===== config.mk =====
export PLATFORM = asap7
export DESIGN_NAME = wiring_driver
export DESIGN_NICKNAME = d
export VERILOG_FILES = /design/src/rtl/wiring_driver_pkg.sv /design/src/rtl/wiring_driver_sat_counter.sv /design/src/rtl/wiring_driver.sv
export SDC_FILE = /design/constraint.sdc
export NUM_CORES = 1
export LEC_CHECK = 0
export ABC_AREA = 1
export BUFFER_PORTS_ARGS = -buffer_cell BUFx2_ASAP7_75t_R
export CAP_MARGIN = 20
export CORE_MARGIN = 2.5
export CORE_UTILIZATION = 30
export CORNER = BC
export DETAILED_ROUTE_END_ITERATION = 12
export PLACE_DENSITY = 0.55
export SYNTH_ARGS = -nofsm -noshare
export SYNTH_HDL_FRONTEND = slang
export SYNTH_SLANG_ARGS = --single-unit

===== constraint.sdc =====
# times in ps, capacitances in fF
create_clock -name clk -period 260 [get_ports clk]
set_input_delay 13 -clock clk [delete_from_list [all_inputs] [get_ports clk]]
set_output_delay 13 -clock clk [all_outputs]
set_load 2 [all_outputs]

===== src/rtl/wiring_driver_pkg.sv =====
// Shared types and constants for the wiring_driver sequencer.
// Holds the FSM state encoding and the width of the settle-time counter.
package wiring_driver_pkg;

    localparam int CYCLE_W = 16;

    typedef enum logic [2:0] {
        IDLE   = 3'd0,
        CLEAR  = 3'd1,
        PULSE  = 3'd2,
        SETTLE = 3'd3,
        WAIT   = 3'd4,
        RESP   = 3'd5
    } state_t;

    localparam logic [CYCLE_W-1:0] CYCLE_MAX = {CYCLE_W{1'b1}};

    function automatic logic [CYCLE_W-1:0] sat_inc(input logic [CYCLE_W-1:0] value);
        return (value == CYCLE_MAX) ? value : value + CYCLE_W'(1);
    endfunction

endpackage


===== src/rtl/wiring_driver_sat_counter.sv =====
// Up-counter that clears on request and sticks at all-ones instead of wrapping.
// Used to report the settle time of one wiring-block run.
module wiring_driver_sat_counter
    import wiring_driver_pkg::*;
(
    input  logic               clk,
    input  logic               reset,
    input  logic               clear,
    input  logic               enable,
    output logic [CYCLE_W-1:0] count
);

    always_ff @(posedge clk) begin
        if (!reset) begin
            count <= '0;
        end else if (clear) begin
            count <= '0;
        end else if (enable) begin
            count <= sat_inc(count);
        end
    end

endmodule


===== src/rtl/wiring_driver.sv =====
// Sequencer that clears, pulses and waits on a wiring block, then reports its output.
// Optional macro WIRING_DRIVER_OUT_ACCUM_EN ORs dut_out over the whole run into rsp_out.
//
// state  | meaning
// IDLE   | ready for a command, all drive outputs low
// CLEAR  | one-cycle dut_logic_reset pulse
// PULSE  | one-cycle dut_in drive with the latched command, counter cleared
// SETTLE | fixed settle delay, dut_running ignored
// WAIT   | wait for dut_running low or timeout, then capture
// RESP   | hold response until rsp_ready
module wiring_driver
    import wiring_driver_pkg::*;
#(
    parameter int INPUT_WIDTH    = 2,
    parameter int OUTPUT_WIDTH   = 1,
    parameter int SETTLE_CYCLES  = 2,
    parameter int TIMEOUT_CYCLES = 1024
)
(
    input  logic                    clk,
    input  logic                    reset,
    input  logic                    cmd_valid,
    output logic                    cmd_ready,
    input  logic [INPUT_WIDTH-1:0]  cmd_in,
    output logic                    rsp_valid,
    input  logic                    rsp_ready,
    output logic [OUTPUT_WIDTH-1:0] rsp_out,
    output logic                    rsp_timeout,
    output logic [CYCLE_W-1:0]      rsp_cycles,
    output logic                    dut_logic_reset,
    output logic [INPUT_WIDTH-1:0]  dut_in,
    input  logic                    dut_running,
    input  logic [OUTPUT_WIDTH-1:0] dut_out
);

    // The phase timer counts down to zero; loads are terminal count minus one.
    localparam logic [CYCLE_W-1:0] SETTLE_LOAD  = CYCLE_W'(SETTLE_CYCLES - 1);
    localparam logic [CYCLE_W-1:0] TIMEOUT_LOAD = CYCLE_W'(TIMEOUT_CYCLES - 1);

    state_t                  state;
    state_t                  state_nxt;
    logic [INPUT_WIDTH-1:0]  cmd_q;
    logic [CYCLE_W-1:0]      tmr_q;
    logic [CYCLE_W-1:0]      tmr_nxt;
    logic [OUTPUT_WIDTH-1:0] out_q;
    logic [OUTPUT_WIDTH-1:0] out_nxt;
    logic                    timeout_q;
    logic                    timeout_nxt;
    logic                    cnt_clear;
    logic                    cnt_en;
    logic [CYCLE_W-1:0]      cycle_cnt;
    logic [OUTPUT_WIDTH-1:0] out_sample;

    wiring_driver_sat_counter u_cycle_cnt (
        .clk    (clk),
        .reset  (reset),
        .clear  (cnt_clear),
        .enable (cnt_en),
        .count  (cycle_cnt)
    );

`ifdef WIRING_DRIVER_OUT_ACCUM_EN
    logic [OUTPUT_WIDTH-1:0] acc_q;

    always_ff @(posedge clk) begin
        if (!reset) begin
            acc_q <= '0;
        end else if (state == PULSE) begin
            acc_q <= '0;
        end else if ((state == SETTLE) || (state == WAIT)) begin
            acc_q <= acc_q | dut_out;
        end
    end

    assign out_sample = acc_q | dut_out;
`else
    assign out_sample = dut_out;
`endif

    always_ff @(posedge clk) begin
        if (!reset) begin
            state     <= IDLE;
            cmd_q     <= '0;
            tmr_q     <= '0;
            out_q     <= '0;
            timeout_q <= 1'b0;
        end else begin
            state     <= state_nxt;
            tmr_q     <= tmr_nxt;
            out_q     <= out_nxt;
            timeout_q <= timeout_nxt;
            if ((state == IDLE) && cmd_valid) begin
                cmd_q <= cmd_in;
            end
        end
    end

    always_comb begin
        state_nxt       = state;
        tmr_nxt         = tmr_q;
        out_nxt         = out_q;
        timeout_nxt     = timeout_q;
        cnt_clear       = 1'b0;
        cnt_en          = 1'b0;
        cmd_ready       = 1'b0;
        dut_logic_reset = 1'b0;
        dut_in          = '0;
        rsp_valid       = 1'b0;
        rsp_out         = '0;
        rsp_timeout     = 1'b0;
        rsp_cycles      = '0;

        case (state)
            IDLE: begin
                cmd_ready = 1'b1;
                if (cmd_valid) begin
                    state_nxt = CLEAR;
                end
            end
            CLEAR: begin
                dut_logic_reset = 1'b1;
                state_nxt       = PULSE;
            end
            PULSE: begin
                dut_in    = cmd_q;
                cnt_clear = 1'b1;
                tmr_nxt   = SETTLE_LOAD;
                state_nxt = SETTLE;
            end
            SETTLE: begin
                cnt_en = 1'b1;
                if (tmr_q == '0) begin
                    tmr_nxt   = TIMEOUT_LOAD;
                    state_nxt = WAIT;
                end else begin
                    tmr_nxt = tmr_q - CYCLE_W'(1);
                end
            end
            WAIT: begin
                cnt_en = 1'b1;
                // A block that stops on the last allowed cycle is not a timeout.
                if (!dut_running || (tmr_q == '0)) begin
                    out_nxt     = out_sample;
                    timeout_nxt = dut_running;
                    state_nxt   = RESP;
                end else begin
                    tmr_nxt = tmr_q - CYCLE_W'(1);
                end
            end
            RESP: begin
                rsp_valid   = 1'b1;
                rsp_out     = out_q;
                rsp_timeout = timeout_q;
                rsp_cycles  = cycle_cnt;
                if (rsp_ready) begin
                    state_nxt = IDLE;
                end
            end
            default: begin
                state_nxt = IDLE;
            end
        endcase
    end

endmodule


== After elaboration in Yosys (flattened, before gate mapping) ==
Cells that the tools add are included.
Widths: inputs -> output; s select.

* Flip-flop bits (word level): 39
* Input port bits: 8
* Output and inout bits: 23
* Word-level logic and storage cells: 50

* Add/subtract/negate cells: 2
* Eq/ne operators: 11
* Muxes and demuxes: 17
* Bitwise gates (word level): 2
* Reduce and logical (&&, ||, !) cells: 12

{| class="wikitable"
|+ Operators by type and width
! cell !! number
|-
| $mux 16 || 3
|-
| $pmux 16 s3 || 1
|-
| $pmux 3 s6 || 1
|-
| $add 16x1->16 const B || 1
|-
| $eq 16x16->1 const B || 1
|-
| $logic_not 16->1 || 1
|-
| $sub 16x1->16 const B || 1
|-
| $mux 3 || 4
|-
| $ne 2x2->1 const B || 5
|-
| $mux 1 || 7
|-
| $eq 3x2->1 const B || 2
|-
| $eq 3x3->1 const B || 2
|-
| $reduce_and 2->1 || 3
|-
| $reduce_and 4->1 || 1
|-
| $reduce_or 2->1 || 2
|-
| $eq 3x1->1 const B || 1
|-
| $logic_not 3->1 || 1
|-
| $reduce_bool 3->1 || 1
|-
| $mux 2 || 1
|-
| $not 1->1 || 2
|-
| $logic_and 1x1->1 || 1
|-
| $logic_not 1->1 || 1
|-
| $logic_or 1x1->1 || 1
|}

== Logic depth before layout (Yosys ltp) ==
Gate-level depths: netlist (run 1).

* Depth in word-level cells: 4
* Gate-level depth with buffers: 10
* Depth with buffers taken out: 9

== Hierarchy ==
Synthesis (run 1) repeated with hierarchy kept, for this count alone.

* Cells, all modules: 358
* Area, all modules: 40.649 µm²

{| class="wikitable"
|+ Modules (own cells, without submodules)
! module !! times used !! cells an instance !! area an instance (µm²) !! sequential area each (µm²)
|-
| wiring_driver || 1 || 218 || 24.669 || 6.707
|-
| wiring_driver_sat_counter || 1 || 140 || 15.980 || 4.666
|}

== Worst setup path after synthesis (run 1) ==
No wires, ideal clock.

* Path kind: reg-to-reg
* From: reg tmr_q[0]
* To: reg tmr_q[0]
* Setup time: 15.3 ps
* Data arrival time: 206.3 ps
* Required time: 244.7 ps
* Path slack: 38.4 ps
* Cell stages (with the launch flop): 9
* Path buffers: 0
* Clock period less this slack: 221.6 ps
* Cell sequence: DFFHQNx1 NAND2x2 NOR2x2 NAND2x2 OAI21x1 OAI21x1 INVx4 AND2x2 NOR2x1

* Word-level cells in the longest chain between the ends: 4
* Elaborated cells between the ends (all ways): 8
* Those cells by class: 1 x add/sub; 1 x eq/ne; 3 x mux; 3 x reduce/logical

{| class="wikitable"
|+ Ends and longest elaborated chain
! item !! RTL line !! text
|-
| start, declared || wiring_driver.sv:43 || <nowiki>logic [CYCLE_W-1:0] tmr_q;</nowiki>
|-
| start signal, assigned || wiring_driver.sv:89 || <nowiki>tmr_q <= tmr_nxt;</nowiki>
|-
| parallel branches: the longest is 4 deep, another holds $sub 16x1->16 || n/a ||
|}

Parallel ways; which one is timed is not known. The select of a mux whose other input is x is not followed.
A chain may end at the register's enable or synchronous reset.

== Worst setup path in the final report (run 1) ==
* From: reg state[0]
* To: out rsp_cycles[8]

* Word-level cells in the longest chain between the ends: 2

{| class="wikitable"
|+ Ends and longest elaborated chain
! item !! RTL line !! text
|-
| start, declared || wiring_driver.sv:40 || <nowiki>state_t state;</nowiki>
|-
| start signal, assigned || wiring_driver.sv:88 || <nowiki>state <= state_nxt;</nowiki>
|-
| $eq 3x3->1 || wiring_driver.sv:113 || <nowiki>case (state)</nowiki>
|-
| $mux 16 || wiring_driver.sv:113 ||
|-
| end, declared || wiring_driver.sv:29 || <nowiki>output logic [CYCLE_W-1:0] rsp_cycles,</nowiki>
|}

Every way passes these cells.

==> impl_metrics.toml, run 1 <==
[yosys]
synth_adder_area_share = 0
synth_warnings = 1
yosys.area.top_type = "DFFHQNx1_ASAP7_75t_R"
synth-seq-area-share = 0.290
synth-simple-area-share = 0.358
dominantRegCellSynth = "DFFHQNx1_ASAP7_75t_R"
yosys-top-cells-count = "NAND2x1_ASAP7_75t_R, INVx1_ASAP7_75t_R, NOR2x1_ASAP7_75t_R"
synth_compound_area_frac = 0.230
main_combinational_cell_family_by_area_after_synthesis = "simple AND/OR/NAND/NOR gates"
post_synth_inst_count = 335
synth.area.top_cells = "DFFHQNx1_ASAP7_75t_R, NAND2x1_ASAP7_75t_R, AOI21x1_ASAP7_75t_R, NOR2x1_ASAP7_75t_R, OAI21x1_ASAP7_75t_R"
postSynth.asyncResetShare = 0
syn_area_per_cell_um2 = 0.117
synthesis.area_um2 = 39.2
ys_types = 30
synth-xor-area-share = 0.0368
synth.net_count = 343
most_common_cell_in_the_netlist = "NAND2x1_ASAP7_75t_R"
postSynthRegisterBits = 39
synth.top_cell.area_share = 0.290

[global_routing]
global_route_wire_length_before_repair_um = 1210
grt_overflow_total = 0
largest_net_degree_at_the_start_of_global_routing = 19
globalRouteTotalUtil = 0.0347
first_global_vias = 2579

[floorplanning]
placementRows = 41
dieArea_um2 = 270
num_io_pins = 31
core_region_area_um2 = 126
die-height_um = 16.4
die_w_um = 16.4
effective_utilization_at_floorplan = 0.312

[final_layout]
post_route_cell_area_um2 = 45.3
final_cell_count_no_fill = 465
flow.area_growth_from_synthesis_pct = 15.5
final_core_util = 0.361
diodes = 0
drive_above_1_share = 0.298
final_nets = 390

[detailed_routing]
drt_first_iter_violations = 25
route.detailed.vias_per_inst = 5.63
drc = 0
routed_wl_um = 731
postRouteAntennaNets = 0
wl_m4_um = 33
post_drt_wl_per_cell_um = 1.57
via_count = 2620
detailedRoute.firstPassIterationCount = 4
drt-m2-wl_um = 321
routed-wl-m3_um = 351

[status]
status = "finished clean"

[timing]
hold_violations = 0
finalCriticalPeriod_ps = 237
final.setup.worst_slack_ps = 22.7
final_layout_worst_hold_slack_ps = 5.85
worst_slew_slack_as_a_fraction_of_its_limit = 0.725
finalCritPeriodShare = 0.913
rsz0062_at_grt = "no"
setup-violations-final = 0
final_max_slew_viol_count = 0
fmaxAchievable_mhz = 4210
total_neg_setup_slack_ps = 0
timing.clock.skew_ps = 3.41
worstMarginPinSlew_ps = 88.0

[cts]
cts_tree = "built"
clock_sink_count = 39
clock_tree.htree_level_count = 2
post_cts_resize_count = 0
cts.clk_slew.worst_paths_ps = 20
insertion_delay_ps = 44
root_buffer = "BUFx4_ASAP7_75t_R"
cts_made_buffers = 5
clock_path_buffers = 2

[placement]
dp_cells = 448
half_perimeter_wire_length_after_detailed_placement_um = 579
gp_routability_congestion = 0.511
placed_area_um2 = 43.7
io_buffer_count = 30
pre_cts_slack_ps = 33.4

[setup_path]
worstReg2RegStart = "state[1]"
worst-endpoint-required_ps = 247
timing.critical_path.from = "state[0]"
worst-path-max-fanout = 18
critical_path.startpoint_type = "register"
rr_worst_depth = 8
r2r-end = "u_cycle_cnt.count[1]"
crit_type = "reg2out"
register_to_register_setup_slack_ps = 31
arr_time_crit_path_ps = 224
critical_path.endpoint = "rsp_cycles[8]"
critical_path.endpoint_type = "primary output"

[power]
net-switching-power_uw = 820
internal_power_uw = 801
swShare = 0.506
ir_worst_vdd_uv = 11200
p_leak_nw = 27.2
power.share.clock = 0.102
share_seq_of_total_power = 0.241
power.density_nw_per_um2 = 35800
combinationalPowerShare = 0.657
total_power_mw = 1.62

[worst_hold_path]
min-delay-path-class = "in2reg"
min_from = "reset"

[job]
max_cap_viol_count = 0
worst max-delay path, stage by stage (launching register included):
cell,delay (ps)
DFFHQNx1_ASAP7_75t_R,53
INVx1_ASAP7_75t_R,14
BUFx3_ASAP7_75t_R,18
NAND2x1_ASAP7_75t_R,13
NOR2x1_ASAP7_75t_R,18
BUFx3_ASAP7_75t_R,26
AND2x2_ASAP7_75t_R,20
BUFx2_ASAP7_75t_R,15
power groups by stage:
stage          logic, mW  registers [mW]  clock network, mW
6_report            1.07           0.390              0.166
5_1_grt             1.12           0.395              0.176
4_1_cts             1.07           0.391              0.170
3_5_place_dp        1.07           0.400                  0
3_3_place_gp        1.06           0.400                  0
2_1_floorplan      0.971           0.397                  0
placed cells by master (no fill, tap or decap), types with 4 or more instances in the layout:
cell type / n
NAND2x1_ASAP7_75t_R: 51
INVx1_ASAP7_75t_R: 49
NOR2x1_ASAP7_75t_R: 46
DFFHQNx1_ASAP7_75t_R: 39
BUFx2_ASAP7_75t_R: 39
AOI21x1_ASAP7_75t_R: 38
AND2x2_ASAP7_75t_R: 26
OAI21x1_ASAP7_75t_R: 24
BUFx3_ASAP7_75t_R: 9
XOR2x2_ASAP7_75t_R: 7
OR2x2_ASAP7_75t_R: 6
AND3x1_ASAP7_75t_R: 5
NOR3x1_ASAP7_75t_R: 5
BUFx4_ASAP7_75t_R: 5
AO21x1_ASAP7_75t_R: 4
routing by layer:
layer | global-route usage | share of wire | vias to the layer above
M1 | - | - | 1140
M2 | 0.0769 | 0.44 | 1383
M3 | 0.0694 | 0.48 | 76
M4 | 0.0109 | 0.045 | 21
M5 | 0.0106 | 0.033 | 0
M6 | 0 | 0 | 0
M7 | 0 | 0 | -
worst min-delay path by stage:
stage,end,slack (ps),cells past startpoint
after global routing,cmd_q[1],6,3
after detailed placement,out_q,30,3
after global placement,out_q,30,3
after CTS,cmd_q[1],0.9,3
final,tmr_q[10],6,4
after floorplan,out_q,16,2
cell type report:
class | count | area, µm²
tap | 82 | 2.39
timing repair buffer | 48 | 3.63
multi-input combinational | 235 | 24.5
sequential | 39 | 11.4
clock inverter | 1 | 0.0729
fill | 658 | 80.3
clock buffer | 7 | 0.860
inverter | 53 | 2.42
state kept, by name, indices dropped and copies added, names as in the netlist:
register	cells
cmd_q	2
out_q	1
state	3
timeout_q	1
tmr_q	16
u_cycle_cnt.count	16
cell families after synthesis:
kind of cell | after synthesis
AO/OA/AOI/OAI | 76
XOR/XNOR | 9
buffers and inverters | 61
flip-flops | 39
AND/OR/NAND/NOR | 150
what timing repair did:
item	in CTS	in global routing
setup buffers	0	0
hold endpoints to repair	9	1
hold buffers	8	1
Power figures use the tool's default switching activity.
==> run 2: changes to the inputs <==
--- a/config.mk
+++ b/config.mk
@@ -6,13 +6,13 @@
 export NUM_CORES = 1
 export LEC_CHECK = 0
 export ABC_AREA = 1
-export BUFFER_PORTS_ARGS = -buffer_cell BUFx2_ASAP7_75t_R
 export CAP_MARGIN = 20
 export CORE_MARGIN = 2.5
 export CORE_UTILIZATION = 30
 export CORNER = BC
 export DETAILED_ROUTE_END_ITERATION = 12
-export PLACE_DENSITY = 0.55
+export DONT_BUFFER_PORTS = 1
+export PLACE_DENSITY = 0.53
 export SYNTH_ARGS = -nofsm -noshare
 export SYNTH_HDL_FRONTEND = slang
 export SYNTH_SLANG_ARGS = --single-unit
==> impl_metrics.toml, run 2 (same netlist as run 1, synthesis figures left out) <==
[global_routing]
grt_overflow_total = 0
first_global_vias = 2367
global_route_wire_length_before_repair_um = 1190
globalRouteTotalUtil = 0.0343
largest_net_degree_at_the_start_of_global_routing = 20

[detailed_routing]
postRouteAntennaNets = 0
detailedRoute.firstPassIterationCount = 2
post_drt_wl_per_cell_um = 1.64
drc = 0
routed_wl_um = 725
via_count = 2539
route.detailed.vias_per_inst = 5.76
drt_first_iter_violations = 38

[power]
power.density_nw_per_um2 = 37900
ir_worst_vdd_uv = 9140
p_leak_nw = 26.1
total_power_mw = 1.66

[cts]
cts.clk_slew.worst_paths_ps = 18
clock_sink_count = 39
cts_tree = "built"
clock_tree.htree_level_count = 2
cts_made_buffers = 5
insertion_delay_ps = 43
post_cts_resize_count = 0
clock_path_buffers = 2
cts_setup_buffers = 0
root_buffer = "BUFx4_ASAP7_75t_R"

[setup_path]
worst-endpoint-required_ps = 295
critPathMostFrequentCell = "OAI21x1_ASAP7_75t_R"
critical_path.startpoint_type = "register"
cp_slowest_cell = "DFFHQNx1_ASAP7_75t_R"
crit_type = "reg2reg"
arr_time_crit_path_ps = 270
worst_path_largest_cell_delay_ps = 52
worst-path-max-fanout = 10
rr_worst_depth = 9
ordered_list_of_cells_on_the_worst_path = "NAND2x2, NOR2x2, NAND2x2, OAI21x1, OAI21x1, BUFx3, OAI21x1, BUFx2, AOI21x1"
critical_path.endpoint_type = "register"
r2r-end = "tmr_q[12]"
register_to_register_setup_slack_ps = 25
worstReg2RegStart = "tmr_q[0]"

[final_layout]
final_core_util = 0.349
final_cell_mix = "NAND2x1_ASAP7_75t_R, INVx1_ASAP7_75t_R, NOR2x1_ASAP7_75t_R"
drive_above_1_share = 0.251
largestRegisters = "tmr_q: 16 flops, u_cycle_cnt.count: 16 flops, state: 3 flops"
layout.cells.most_common = "NAND2x1_ASAP7_75t_R"
final_nets = 366
layout.filler_cells = 618
flow.area_growth_from_synthesis_pct = 11.8
post_route_cell_area_um2 = 43.8
final_cell_count_no_fill = 441
diodes = 0

[placement]
dp_cells = 419
placed_area_um2 = 41.6
io_buffer_count = 0
pre_cts_slack_ps = 35.7
half_perimeter_wire_length_after_detailed_placement_um = 580
gp_routability_congestion = 0.521

[timing]
finalCriticalPeriod_ps = 235
setup-violations-final = 0
hold_violations = 0
worstMarginPinSlew_ps = 63.5
timing.clock.skew_ps = 2.52
rsz0062_at_grt = "no"
fmaxAchievable_mhz = 4260
final_layout_worst_hold_slack_ps = 1.15
final_max_slew_viol_count = 0
final.setup.worst_slack_ps = 25.2
worst_slew_slack_as_a_fraction_of_its_limit = 0.802
total_neg_setup_slack_ps = 0
finalCritPeriodShare = 0.903

[floorplanning]
dieArea_um2 = 270
num_io_pins = 31
effective_utilization_at_floorplan = 0.312
placementRows = 41
die-height_um = 16.4
core_region_area_um2 = 126
die_w_um = 16.4

[worst_hold_path]
min_from = "cmd_valid"
min-delay-path-class = "in2reg"
hold_path_end = "state[2]"
min_delay_path_depth = 4

[job]
max_cap_viol_count = 0

[status]
status = "finished clean"
run 2: changes by cell type in the layout (fill, tap and decap cells not counted):
| cell | before | now |
|---|---|---|
| BUFx2_ASAP7_75t_R | 39 | 14 |
| BUFx12_ASAP7_75t_R | 1 | 3 |
| BUFx3_ASAP7_75t_R | 9 | 10 |
| BUFx4f_ASAP7_75t_R | 1 | 0 |
| INVx3_ASAP7_75t_R | 2 | 1 |
run 2: worst max-delay path by stage:
stage | start | endpoint | cells past startpoint
2_1_floorplan | tmr_q[0] | tmr_q[0] | 8
3_3_place_gp | tmr_q[0] | tmr_q[6] | 8
3_5_place_dp | tmr_q[0] | tmr_q[6] | 8
4_1_cts | tmr_q[0] | tmr_q[12] | 9
5_1_grt | tmr_q[0] | tmr_q[12] | 9
6_report | tmr_q[0] | tmr_q[12] | 9
run 2: timing repair:
action                     4_1_cts  5_1_grt
hold buffers                    14        0
setup endpoints to repair        0        0
hold endpoints to repair        16        0
run 2: metal layers:
| metal | routed length [µm] | GRT usage | vias up |
|---|---|---|---|
| M7 | 0 | 0 | - |
| M6 | 0 | 0 | 0 |
| M5 | 17 | 0.00881 | 0 |
| M4 | 39 | 0.0114 | 22 |
| M3 | 340 | 0.0664 | 74 |
| M2 | 328 | 0.0799 | 1351 |
| M1 | - | - | 1092 |
run 2: power by group:
group          leakage (nW)  internal [mW]  switching, mW  total (mW)
logic                  18.6          0.384          0.681        1.07
registers              6.40          0.329         0.0605       0.390
clock network          1.07          0.124         0.0813       0.205
run 2: area by class of cell:
| type | instances | area (µm²) | area share |
|---|---|---|---|
| Multi-Input combinational cell | 235 | 24.5 | 0.560 |
| Inverter | 53 | 2.42 | 0.0552 |
| Clock buffer | 8 | 1.21 | 0.0276 |
| Timing Repair Buffer | 24 | 1.90 | 0.0433 |
| Sequential cell | 39 | 11.4 | 0.260 |
| Tap cell | 82 | 2.39 | 0.0546 |
run 2: worst max-delay path, delay by kind of cell, from the launching register on:
family                 cells  cell delay (ps)
and+or+nand+nor            3               66
AOI/OAI and AO/OA          4               58
DFF                        1               52
buffers and inverters      2               45
